<file path="config.mk">
export PLATFORM = ihp-sg13g2
export DESIGN_NAME = serial_subtractor
export DESIGN_NICKNAME = d
export VERILOG_FILES = /design/src/rtl/serial_sub_pkg.sv /design/src/rtl/fullsub_dataflow.sv /design/src/rtl/serial_subtractor.sv
export SDC_FILE = /design/constraint.sdc
export NUM_CORES = 1
export LEC_CHECK = 0
export BUFFER_PORTS_ARGS = -buffer_cell sg13g2_buf_1
export CAP_MARGIN = 10
export CORE_AREA = 35 35 119 143
export CTS_CLUSTER_DIAMETER = 100
export DETAILED_ROUTE_END_ITERATION = 12
export DIE_AREA = 0 0 154 178
export PLACE_DENSITY = 0.62
export RECOVER_POWER = 100
export REMOVE_ABC_BUFFERS = 1
export SLEW_MARGIN = 0
export SYNTH_ARGS = -nofsm -noshare
export SYNTH_HDL_FRONTEND = slang
export SYNTH_HIERARCHICAL = 1
export SYNTH_SLANG_ARGS = --single-unit
</file>
<file path="constraint.sdc">
create_clock -name clk -period 1 [get_ports clk]
set_input_delay 0.15 -clock clk [delete_from_list [all_inputs] [get_ports clk]]
set_output_delay 0.15 -clock clk [all_outputs]
set_load 0.1 [all_outputs]
</file>
<file path="src/rtl/serial_sub_pkg.sv">
// Shared definitions for the bit-serial subtractor.
//   state_t       : controller states (IDLE / SHIFT / DONE)
//   DEFAULT_WIDTH : default operand width
package serial_sub_pkg;

    localparam int unsigned DEFAULT_WIDTH = 8;

    typedef enum logic [1:0] {
        S_IDLE  = 2'd0,
        S_SHIFT = 2'd1,
        S_DONE  = 2'd2
    } state_t;

endpackage

</file>
<file path="src/rtl/fullsub_dataflow.sv">
// Combinational one-bit full subtractor: a - b - bin.
//   a, b  : operand bits
//   bin   : borrow in
//   diff  : difference bit
//   bout  : borrow out
module fullsub_dataflow (
    input  logic a,
    input  logic b,
    input  logic bin,
    output logic diff,
    output logic bout
);

    assign diff = a ^ b ^ bin;
    assign bout = (~a & b) | (~(a ^ b) & bin);

endmodule

</file>
<file path="src/rtl/serial_subtractor.sv">
// Bit-serial unsigned subtractor: diff = a - b mod 2^WIDTH, LSB first, one bit per clock.
//   clk, rst    : clock, asynchronous active-high reset
//   start       : request, accepted in IDLE or DONE
//   a, b        : minuend / subtrahend, captured on the accepting edge
//   busy        : high while bits are being processed
//   done        : one-cycle pulse, diff/borrow_out valid
//   diff        : result, held until the next completion
//   borrow_out  : final borrow, 1 when a < b
module serial_subtractor
    import serial_sub_pkg::*;
#(
    parameter int unsigned WIDTH = DEFAULT_WIDTH
) (
    input  logic             clk,
    input  logic             rst,
    input  logic             start,
    input  logic [WIDTH-1:0] a,
    input  logic [WIDTH-1:0] b,
    output logic             busy,
    output logic             done,
    output logic [WIDTH-1:0] diff,
    output logic             borrow_out
);

    localparam int unsigned CW = $clog2(WIDTH + 1);
    localparam logic [CW-1:0] LAST_BIT = CW'(WIDTH - 1);

    state_t           state_q, state_d;
    logic [WIDTH-1:0] ra_q, rb_q, res_q;
    logic             bin_q;
    logic [CW-1:0]    cnt_q;

    logic load, shift_en, last;
    logic cell_d, cell_bo;

    fullsub_dataflow u_cell (
        .a    (ra_q[0]),
        .b    (rb_q[0]),
        .bin  (bin_q),
        .diff (cell_d),
        .bout (cell_bo)
    );

    always_comb begin
        state_d  = state_q;
        load     = 1'b0;
        shift_en = 1'b0;
        last     = 1'b0;
        unique case (state_q)
            S_IDLE: begin
                if (start) begin
                    load    = 1'b1;
                    state_d = S_SHIFT;
                end
            end
            S_SHIFT: begin
                shift_en = 1'b1;
                if (cnt_q == LAST_BIT) begin
                    last    = 1'b1;
                    state_d = S_DONE;
                end
            end
            S_DONE: begin
                if (start) begin
                    load    = 1'b1;
                    state_d = S_SHIFT;
                end else begin
                    state_d = S_IDLE;
                end
            end
            default: state_d = S_IDLE;
        endcase
    end

    always_ff @(posedge clk or posedge rst) begin
        if (rst) begin
            state_q <= S_IDLE;
            busy    <= 1'b0;
            done    <= 1'b0;
        end else begin
            state_q <= state_d;
            // Flags follow the next state so they line up with state_q without extra decode.
            busy    <= (state_d == S_SHIFT);
            done    <= (state_d == S_DONE);
        end
    end

    always_ff @(posedge clk or posedge rst) begin
        if (rst) begin
            ra_q       <= '0;
            rb_q       <= '0;
            res_q      <= '0;
            bin_q      <= 1'b0;
            cnt_q      <= '0;
            diff       <= '0;
            borrow_out <= 1'b0;
        end else if (load) begin
            ra_q  <= a;
            rb_q  <= b;
            res_q <= '0;
            bin_q <= 1'b0;
            cnt_q <= '0;
        end else if (shift_en) begin
            ra_q  <= ra_q >> 1;
            rb_q  <= rb_q >> 1;
            res_q <= {cell_d, res_q[WIDTH-1:1]};
            bin_q <= cell_bo;
            cnt_q <= cnt_q + 1'b1;
            if (last) begin
                diff       <= {cell_d, res_q[WIDTH-1:1]};
                borrow_out <= cell_bo;
            end
        end
    end

endmodule

</file>
# Yosys cells after proc, flatten, opt, wreduce, memory -nomap -nowiden
# Index checks and enable logic that the tools add are counted.
# classes
n_addsub,1
eq_ne,5
muxes,19
bitwise,8
reduce_logical,4
# op_table
cell,n
8-bit two-way mux,6
1-bit two-way mux,8
4-bit two-way mux,2
2-bit one-hot mux with 3 select lines,1
4-bit by 1-bit adder with 4-bit output (second input constant),1
2-bit by 1-bit == test with 1-bit output (second input constant),2
2-bit == test (second input constant),2
4-bit by 3-bit == test with 1-bit output (second input constant),1
2-bit two-way mux,2
1-bit NOT,3
3-bit AND reduction,1
1-bit AND,2
2-bit zero test,1
2-bit nonzero test,1
2-bit OR reduction,1
1-bit XOR,2
1-bit OR,1
# totals
register_bits,42
input_bits,19
out_inout_bits,11
wordCells,47

# Logic depth before layout (Yosys ltp)
# Gate-level depths: netlist (run 1).
# logic_depth
depth_word,6
depth_mapped,5
mapped_depth_nobuf,4

# Hierarchy
# Netlist (run 1), hierarchy kept.
# modules_own_cells
module,instances,cells_each,area_per_inst_um2,seq_area_each_um2
serial_subtractor,1,147,2946.1,1910.6
fullsub_dataflow,1,5,52.6,0.0

# Worst setup path after synthesis (run 1)
# No wires, ideal clock.
# synth_timing
kind,reg-to-reg
from,reg state_q[0]
to,reg diff[0]
arrival_ps,1042
required_ps,874
path_slack_ps,-168
stages_incl_launch_ff,5
synth_period_minus_slack_ps,1168
cell_sequence,dfrbpq_1 -> nand2b_2 -> nor3_2 -> buf_8 -> mux2_1
# synth_via
elab_chain_len,5
elab_cells_between_ends,9
classes_between,eq/ne: 2; mux: 3; bitwise: 1; reduce/logical: 3
# synth_lines
element,line,text
"start, declared",serial_subtractor.sv:28,"state_t state_q, state_d;"
"start signal, assigned",serial_subtractor.sv:81,state_q <= state_d;
2-bit == test / 2-bit zero test (equally long branches),serial_subtractor.sv:49,unique case (state_q)
2-bit OR reduction (no line),--,
1-bit two-way mux,--,
1-bit NOT (no line),--,
3-bit AND reduction (no line) (*),--,
"end signal, assigned",serial_subtractor.sv:110,"diff <= {cell_d, res_q[WIDTH-1:1]};"
"end, declared",serial_subtractor.sv:21,"output logic [WIDTH-1:0] diff,"
# Mark *: on every way between the ends. The rest lies on a longest branch, timed or not.
# A chain may end at the register's enable or synchronous reset.

# Final worst setup path (run 1)
# layout_timing
from,reg state_q[0]
to,reg rb_q[1]
# layout_via
elab_chain_len,4
elab_cells_between_ends,8
classes_between,eq/ne: 2; mux: 3; reduce/logical: 3
# layout_lines
element,line,text
2-bit == test / 2-bit zero test (equally long branches),serial_subtractor.sv:49,
2-bit OR reduction (no line),--,
1-bit two-way mux,--,
8-bit two-way mux / 2-bit nonzero test (equally long branches),--,
"end signal, assigned",serial_subtractor.sv:105,rb_q <= rb_q >> 1;
"end, declared",serial_subtractor.sv:29,"logic [WIDTH-1:0] ra_q, rb_q, res_q;"
# Parallel ways exist; a longest one is shown, timed or not.

==> out/summary.txt, run 1 <==
core area: 8520 um2
height of the die: 178 um
DIE WIDTH: 154 um
later-pin clock latency in the skew report: 0.23 ns
max-fanout violation count: 0
Max-slew headroom: 91.0%
ant diodes: 0
first-pass iteration count of the detailed router: 4
clk sinks: 39
Post-CTS Setup Bufs: 0
Mean Syn Cell Area: 19.7 um2
antenna-violating nets left: 0
peak supply drop: 7.22 mV
post-synthesis cell count: 152
synthesis warning total: 4
post-synth cell types: 23
largest net degree at the start of global routing: 9
# nets final: 231
final setup fails: 0
Slew @ Worst Pin: 0.225 ns
routed len/inst: 25.6 um
DR DRC count: 0
Synth Cell Area: 3000 um2
CP Data Arrival Time: 1.02 ns
Power, Total: 5.86 mW
Area growth syn-to-layout: 18.1%
worst r2r src: state_q[0]
status: finished, final reports clean
vias in the first global route: 1241
Cell Pwr Density: 1660 nW/um2
grt ovf: 0
clock slew at reported path FFs: 0.04 ns
Fmax: 1080 MHz
critical-path cell list: nand2b_2 -> nand2_1 -> buf_2 -> o21ai_1
Final Hold Fails: 0
post-DP HPWL: 4290 um
max incr delay on CP: 0.23 ns
Leak: 325 nW
CP endpoint: rb_q[1]
RSZ-0062 raised after global routing: false
CTS Buf Count: 9
Reg2Reg Depth: 4
critical setup path kind: flip-flop to flip-flop
CTS H-tree lvls: 3
Critical Path Sink Type: flip-flop
flop-to-flop setup slack: 0.08 ns
r2r endpoint: rb_q[1]
TritonCTS clock tree: done
WHS: 0.0789 ns
register area share after synthesis: 63.7%
global-route wire length before repair: 8270 um
PostCTS Resize Cnt: 0
Tap Cells: 0
fin crit share: 92.4%
slowest CP cell: dfrbpq_1
final RePlAce weighted congestion: 0.491
die area: 27400 um2
#FFs+latches synth: 39
Critical Path Source Type: flip-flop
Fill cells: 539
vias per cell: 5.79
Max Buffers Root-to-Sink: 2
1st-iter DRT viols: 57
layout cell share with drive strength beyond 1: 15.2%
max_cap viols: 0
worst endpoint required time: 1.10 ns
most frequent cells in the layout: 39 x dfrbpq_1, 39 x buf_1, 28 x o21ai_1
worst min path class: primary input to flip-flop
Max FO, Critical Path: 8
initial antenna violation count: 0
crit path launch: state_q[0]
Final Max Slew Viols: 0
Ports: 30
row cnt: 27
CTS hold repair buffers: 0
Tot GR Track Use: 2.85%
vias: 1222
root buf cell: buf_4
Initial Util: 35.2%
fin crit period: 0.924 ns
final WL: 5400 um
WHS Path Cells: 3
Clock Skew: 0.00324 ns
number of port buffers: 29
[worst min path at each step]
stage                     startpoint        to
after floorplan                 a[7]   ra_q[7]
after global placement       ra_q[5]   ra_q[5]
after detailed placement    res_q[1]  res_q[1]
after CTS                       b[7]   rb_q[7]
after global routing            b[7]   rb_q[7]
final                           b[7]   rb_q[7]
[Yosys cell counts (all sizes together)]
library cell / count / share of area [%]
inv: 22 / 4.0
a22oi: 14 / 5.1
nand3: 5 / 1.5
or3: 1 / 0.42
a21oi: 1 / 0.30
nor3: 1 / 0.54
o21ai: 28 / 8.5
nor2: 2 / 0.48
buf: 8 / 2.8
xnor2: 2 / 0.97
nor2b: 2 / 0.61
a21o: 1 / 0.42
mux2: 9 / 5.5
xor2: 1 / 0.48
nand2: 11 / 2.7
nand2b: 2 / 0.97
or2: 1 / 0.36
dfrbpq: 39 / 64
nand3b: 1 / 0.42
and2: 1 / 0.30
[where the power goes]
part / total (mW) / internal (mW) / switching, mW
Sequential: 3.28 / 3.05 / 0.233
Clock: 0.669 / 0.332 / 0.337
Combinational: 1.92 / 0.654 / 1.26
Total: 5.86 / 4.03 / 1.83
[sequential cells by signal (all words and copies together), names as in the netlist]
signal	cells
ra_q	8
diff	8
rb_q	8
res_q	7
done	1
state_q	1
cnt_q	4
borrow_out	1
bin_q	1
[critical path: cells and delay by family (launching register included)]
family	cells	cell delay [ns]
AO/OA/AOI/OAI	1	0.09
buffers and inverters	1	0.17
AND/OR/NAND/NOR	2	0.29
flip-flops	1	0.23
[cell type report]
| type | count | area (um2) | area share (%) |
|---|---|---|---|
| sequential | 39 | 1910 | 53.9 |
| multi-input combinational | 83 | 885 | 25.0 |
| timing repair buffer | 57 | 490 | 13.8 |
| clock buffer | 9 | 131 | 3.69 |
| inverter | 22 | 120 | 3.38 |
| clock inverter | 1 | 5.44 | 0.154 |
[per-layer routing]
metal / part of all wire [%] / up-vias / GRT usage, % / wire, um
Metal5: 0 / - / 0 / 0
Metal4: 1.6 / 0 / 0 / 89
Metal3: 48 / 21 / 4.80 / 2590
Metal2: 50 / 538 / 6.82 / 2710
Metal1: - / 663 / - / -
[through the flow]
stage / instances / instance area [um2] / util, % / TNS (ns) / setup slack, ns
2_1_floorplan: 144 / 2920 / - / -14.79 / -0.474
3_3_place_gp: 201 / 3420 / 40.1 / 0 / 0.104
3_5_place_dp: 201 / 3420 / 40.1 / 0 / 0.0814
4_1_cts: 211 / 3560 / 41.7 / 0 / 0.0727
5_1_grt: 211 / 3540 / 41.5 / 0 / 0.00480
6_report: 211 / 3540 / 41.5 / 0 / 0.0762
[kinds of logic after synthesis]
kind of cell              synth area share, %
buffers and inverters                    6.78
AOI/OAI and AO/OA                        14.3
muxes                                    5.51
DFF                                      63.7
xor gates and xnor gates                 1.45
and+or+nand+nor                          8.29
No activity file was read; power rests on OpenSTA's default activity.
==> run 2, diff against run 1 <==
--- a/config.mk
+++ b/config.mk
@@ -8,11 +8,12 @@
 export BUFFER_PORTS_ARGS = -buffer_cell sg13g2_buf_1
 export CAP_MARGIN = 10
-export CORE_AREA = 35 35 119 143
+export CORE_AREA = 35 35 113 135
 export CTS_CLUSTER_DIAMETER = 100
 export DETAILED_ROUTE_END_ITERATION = 12
-export DIE_AREA = 0 0 154 178
-export PLACE_DENSITY = 0.62
+export DIE_AREA = 0 0 148 170
+export PLACE_DENSITY = 0.69
 export RECOVER_POWER = 100
 export REMOVE_ABC_BUFFERS = 1
+export SETUP_SLACK_MARGIN = 0.2
 export SLEW_MARGIN = 0
 export SYNTH_ARGS = -nofsm -noshare
==> constraint.sdc (replaced) <==
create_clock -name clk -period 1 [get_ports clk]
set_input_delay 0.3 -clock clk [delete_from_list [all_inputs] [get_ports clk]]
set_output_delay 0.3 -clock clk [all_outputs]
set_load 0.1 [all_outputs]
==> run 2 against run 1 <==
Sequential share of layout area shrank 6.0 points. Sequential cell count is the same. Wire length grew 10%. Sequential power grew 3%. Setup slack lost 0.0044 ns. Highest routed layer unchanged.
==> out/summary.txt, run 2 (synthesized netlist as in run 1, its figures left out) <==
Crit path depth: 4 (unchanged)
# nets final: 243 (+5.2%)
CP Data Arrival Time: 1.04 ns (+0.02 ns)
Ports: 30 (unchanged)
clk sinks: 39 (unchanged)
Fmax: 1080 MHz (-0.48%)
Critical Path Sink Type: flip-flop
Initial Util: 40.8% (+5.6 points)
routed len/inst: 26.7 um (+4.5%)
global-route wire length before repair: 9050 um (+9.4%)
Reg2Reg Depth: 4 (unchanged)
1st-iter DRT viols: 47 (-18%)
post-DP HPWL: 4600 um (+7.3%)
grt ovf: 0 (unchanged)
slowest CP cell: dfrbpq_2
row cnt: 25 (-7.4%)
most frequent cells in the layout: 48 x buf_1, 36 x dfrbpq_1, 28 x o21ai_1
Final Non-Filler Cells: 223 (+5.7%)
layout cell share with drive strength beyond 1: 17.5% (+2.3 points)
vias per cell: 5.74 (-0.89%)
worst endpoint required time: 1.11 ns (about the same)
TritonCTS clock tree: done
Final Max Slew Viols: 0 (unchanged)
Tap Cells: 0 (unchanged)
ant diodes: 0 (unchanged)
peak supply drop: 19.7 mV (+170%)
WHS: 0.231 ns (+0.153 ns)
DIE WIDTH: 148 um (-3.9%)
Seq pwr share: 51.1% (-4.8 points)
RSZ-0062 raised after global routing: true
Sw Ratio: 30.1% (-1.2 points)
DR DRC count: 0 (unchanged)
Max FO, Critical Path: 6 (-2)
Psw: 1.99 mW (+8.6%)
CP endpoint: borrow_out
antenna-violating nets left: 0 (unchanged)
worst r2r src: state_q[0]
status: finished, final reports clean
area of the multi-input gates: 887 um2 (+0.20%)
Slew @ Worst Pin: 0.210 ns (-0.0154 ns)
Pint: 4.63 mW (+15%)
Tot GR Track Use: 3.31% (+0.46 points)
flop-to-flop setup slack: 0.07 ns (about the same)
vias: 1280 (+4.7%)
final RePlAce weighted congestion: 0.516 (+5.0%)
worst min path class: primary input to flip-flop
Leak: 243 nW (-25%)
max incr delay on CP: 0.22 ns (about the same)
Placed Cells: 199 (-1.0%)
critical path's top delay family: simple AND/OR/NAND/NOR gates
design area: 4000 um2 (+13%)
Clock Skew: 0.00452 ns (+0.00128 ns)
later-pin clock latency in the skew report: 0.23 ns (about the same)
max-fanout violation count: 0 (unchanged)
Final Hold Fails: 0 (unchanged)
CTS Buf Count: 9 (unchanged)
final setup fails: 0 (unchanged)
clock slew at reported path FFs: 0.04 ns (about the same)
Fill cells: 390 (-28%)
final core occ: 54.4% (+13 points)
Clock power frac: 10.0% (-1.4 points)
critical-path cell list: nand2b_1 -> nor3_2 -> buf_2 -> mux2_2
crit path launch: state_q[0]
Cell Pwr Density: 1660 nW/um2 (about the same)
first-pass iteration count of the detailed router: 4 (unchanged)
Area after DPL: 3450 um2 (+0.85%)
logic gate share of total power: 38.8% (+6.1 points)
Critical Path Source Type: flip-flop
Max-slew headroom: 91.6% (+0.61 points)
max_cap viols: 0 (unchanged)
FF/Latch Area: 1920 um2 (+0.29%)
core area: 7350 um2 (-14%)
initial antenna violation count: 0 (unchanged)
r2r endpoint: borrow_out
CTS H-tree lvls: 3 (unchanged)
final WL: 5960 um (+10%)
biggest regs: diff x8, ra_q x8, rb_q x8
number of port buffers: 29 (unchanged)
worst path bufs/invs: 1 (unchanged)
critical setup path kind: flip-flop to flip-flop
Max Buffers Root-to-Sink: 2 (unchanged)
vias in the first global route: 1329 (+7.1%)
height of the die: 170 um (-4.5%)
Area growth syn-to-layout: 33.2%
root buf cell: buf_4
fin crit share: 92.8% (+0.44 points)
fin crit period: 0.928 ns (+0.00441 ns)
setup TNS: 0 ns (unchanged)
commonest non-fill, non-tap cell in the layout: buf_1
die area: 25200 um2 (-8.2%)
largest net degree at the start of global routing: 9 (unchanged)
[run 2: cell count changes in the layout (fill, tap and decap cells not counted), moves of 3 or more]
cell	change
buf_1	+9
buf_4	+5
buf_16	+9
dfrbpq_1	-3
dfrbpq_2	+3
buf_2	-11
[run 2: what timing repair did]
item,4_1_cts,5_1_grt
resized for setup,46,10
pin swaps,2,2
endpoints found under the setup margin,44,48
hold buffers,0,0
setup buffers,10,4
[run 2: how the worst min path moves through the flow]
| stage | endpoint | slack, ns | depth (start not counted) | from |
|---|---|---|---|---|
| after detailed placement | ra_q[2] | 0.29 | 2 | ra_q[2] |
| after floorplan | res_q[1] | 0.27 | 2 | res_q[2] |
| after global placement | rb_q[7] | 0.29 | 2 | rb_q[7] |
| final | rb_q[7] | 0.23 | 3 | b[7] |
| after CTS | rb_q[7] | 0.23 | 3 | b[7] |
| after global routing | rb_q[7] | 0.22 | 3 | b[7] |
[run 2: worst min-delay path: cells and delay by family]
family / cells / cell delay [ns]
AOI/OAI and AO/OA: 1 / 0.04
and+or+nand+nor: 1 / 0.03
buffers and inverters: 1 / 0.05
[run 2: routing by layer]
metal   vias to the layer above  share of wire [%]  wire length (um)  track usage [%]
Metal1                      695                  -                 -                -
Metal2                      561                 50              2980             8.00
Metal3                       24                 48              2850             5.50
Metal4                        0                2.2               129                0
Metal5                        -                  0                 0                0
[run 2: metrics by stage]
step                worst slack, ns  total power, mW
finish                       0.0718             6.61
global route                 0.0344             6.91
CTS                           0.105             6.61
detailed placement         -0.00788             5.30
global placement             0.0453             5.22
floorplan                    -0.474             4.64
[run 2: cell type report]
class	instances	share of cell area, %
inverter	22	3.00
clock buffer	9	3.27
sequential	39	48.0
timing repair buffer	69	23.4
clock inverter	1	0.136
multi-input combinational	83	22.2
[run 2: power groups by stage]
stage / registers, mW / logic [mW] / clock network [mW]
finish: 3.38 / 2.57 / 0.663
global route: 3.43 / 2.74 / 0.740
CTS: 3.42 / 2.50 / 0.685
detailed placement: 3.34 / 1.96 / 0
global placement: 3.32 / 1.91 / 0
floorplan: 3.86 / 0.783 / 0
==> run 3, diff against run 2 <==
- PLACE_DENSITY: 0.69 -> 0.67
==> run 3 against run 2 <==
Total power is essentially flat. Sequential power barely moved. Largest cell class unchanged. Global-route usage shrank 0.20 points. Cell count grew 0.45%. Combinational power is essentially flat. Wire length shrank 7.2%. Fmax grew 0.23%. Sequential cell count stayed put.
==> out/summary.txt, run 3 (synthesized netlist as in run 1, its figures left out) <==
max-fanout violation count: 0 (unchanged)
height of the die: 170 um (unchanged)
ant diodes: 0 (unchanged)
commonest non-fill, non-tap cell in the layout: buf_1
row cnt: 25 (unchanged)
Metal3 WL: 2560 um (-10%)
Max FO, Critical Path: 3 (-3)
antenna-violating nets left: 0 (unchanged)
largest net degree at the start of global routing: 9 (unchanged)
GRT Metal3 Usage: 5.08% (-0.42 points)
fin crit period: 0.926 ns (-0.00218 ns)
first-pass iteration count of the detailed router: 4 (unchanged)
routed wl Metal4: 40 um (-69%)
number of port buffers: 29 (unchanged)
core area: 7350 um2 (unchanged)
final setup fails: 0 (unchanged)
worst endpoint required time: 0.70 ns (-0.41 ns)
DIE WIDTH: 148 um (unchanged)
DR DRC count: 0 (unchanged)
Final Non-Filler Cells: 224 (+0.45%)
Area after DPL: 3420 um2 (-0.74%)
Initial Util: 40.8% (unchanged)
busiest layer in global routing: Metal2
final RePlAce weighted congestion: 0.501 (-2.9%)
initial antenna violation count: 0 (unchanged)
Final Hold Fails: 0 (unchanged)
critical setup path kind: flip-flop to output pin
Final Max Slew Viols: 0 (unchanged)
worst min path class: primary input to flip-flop
clock slew at reported path FFs: 0.04 ns (about the same)
biggest regs: diff x8, ra_q x8, rb_q x8
grt ovf: 0 (unchanged)
vias per cell: 5.54 (-3.5%)
TritonCTS clock tree: done
setup TNS: 0 ns (unchanged)
CP Data Arrival Time: 0.63 ns (-0.41 ns)
layout cell share with drive strength beyond 1: 17.9% (+0.37 points)
RSZ-0062 raised after global routing: true
fin crit share: 92.6% (-0.22 points)
die area: 25200 um2 (unchanged)
root buf cell: buf_4
Metal2 Wirelength: 2930 um (-1.8%)
vias in the first global route: 1282 (-3.5%)
Cell Pwr Density: 1630 nW/um2 (-1.3%)
slack of the critical path: 0.0740 ns (+0.00218 ns)
post-DP HPWL: 4080 um (-11%)
# nets final: 244 (+0.41%)
CTS Buf Count: 9 (unchanged)
Tap Cells: 0 (unchanged)
routed len/inst: 24.7 um (-7.6%)
Max-slew headroom: 91.1% (-0.57 points)
Ports: 30 (unchanged)
Slew @ Worst Pin: 0.224 ns (+0.0143 ns)
Max Buffers Root-to-Sink: 2 (unchanged)
status: finished, final reports clean
max_cap viols: 0 (unchanged)
clk sinks: 39 (unchanged)
global-route wire length before repair: 8600 um (-5.0%)
DP Worst Slack: 0.00550 ns (+0.0134 ns)
Power, Total: 6.62 mW (about the same)
Fmax: 1080 MHz (+0.23%)
vias: 1241 (-3.0%)
1st-iter DRT viols: 38 (-19%)
Clock Skew: 0.00344 ns (-0.00108 ns)
design area: 4050 um2 (+1.3%)
Placed Cells: 198 (-0.50%)
peak supply drop: 16.7 mV (-16%)
Critical Path Sink Type: output pin
later-pin clock latency in the skew report: 0.22 ns (about the same)
Leak: 239 nW (-1.6%)
Area growth syn-to-layout: 35.0%
CTS H-tree lvls: 3 (unchanged)
most frequent cells in the layout: 48 x buf_1, 37 x dfrbpq_1, 28 x o21ai_1
Critical Path Source Type: flip-flop
Tot GR Track Use: 3.11% (-0.20 points)
Fill cells: 398 (+2.1%)
final WL: 5530 um (-7.2%)
Metal2 GRT Util: 7.63% (-0.37 points)
Metal4 usage: 0% (unchanged)
==> run 3: routing by layer <==
layer	part of all wire (%)	vias up
Metal2	53	544
Metal3	46	8
Metal1	-	689
Metal4	0.72	0
Metal5	0	-
==> run 3: worst max-delay path, stage by stage (launching register included) <==
cell and delay [ns]:
dfrbpq_1 0.18, buf_2 0.12, buf_16 0.11
==> run 3: layout make-up <==
class	count	area, um2	share of cell area, %
multi-input cells	83	891	22.0
repair buffers	70	987	24.4
flip-flops and latches	39	1910	47.3
clock buffers	9	131	3.23
clock inverters	1	5.44	0.134
inverters	22	120	2.96
==> run 3: report_power, final <==
part           total [mW]  internal, mW  switching [mW]
combinational        2.60          1.27            1.33
sequential           3.36          3.05           0.303
clock               0.660         0.332           0.327
total                6.62          4.65            1.96
==> run 3: repair_timing <==
action / CTS / global route
gates resized for setup: 38 / 20
hold buffers: 0 / 0
endpoints found under the setup margin: 44 / 47
pin swaps: 2 / 3
setup buffers: 12 / 4
==> run 3: path summary, 6_finish.rpt <==
check,to,cells past startpoint,startpoint,slack [ns]
worst max-delay path,done,2,done,0.07
worst min-delay path,rb_q[7],3,b[7],0.23
worst max register to register,diff[3],4,state_q[0],0.10
worst min register to register,res_q[5],2,res_q[6],0.30
max in group asynchronous,ra_q[5],3,rst,0.32
min in group asynchronous,borrow_out,2,rst,0.39
==> run 3: per-stage QoR <==
| stage | hold slack [ns] | util (%) |
|---|---|---|
| detailed placement | 0.294 | 46.6 |
| floorplan | 0.273 | - |
| CTS | 0.227 | 54.2 |
| global route | 0.217 | 55.1 |
| global placement | 0.289 | 46.6 |
| finish | 0.233 | 55.1 |
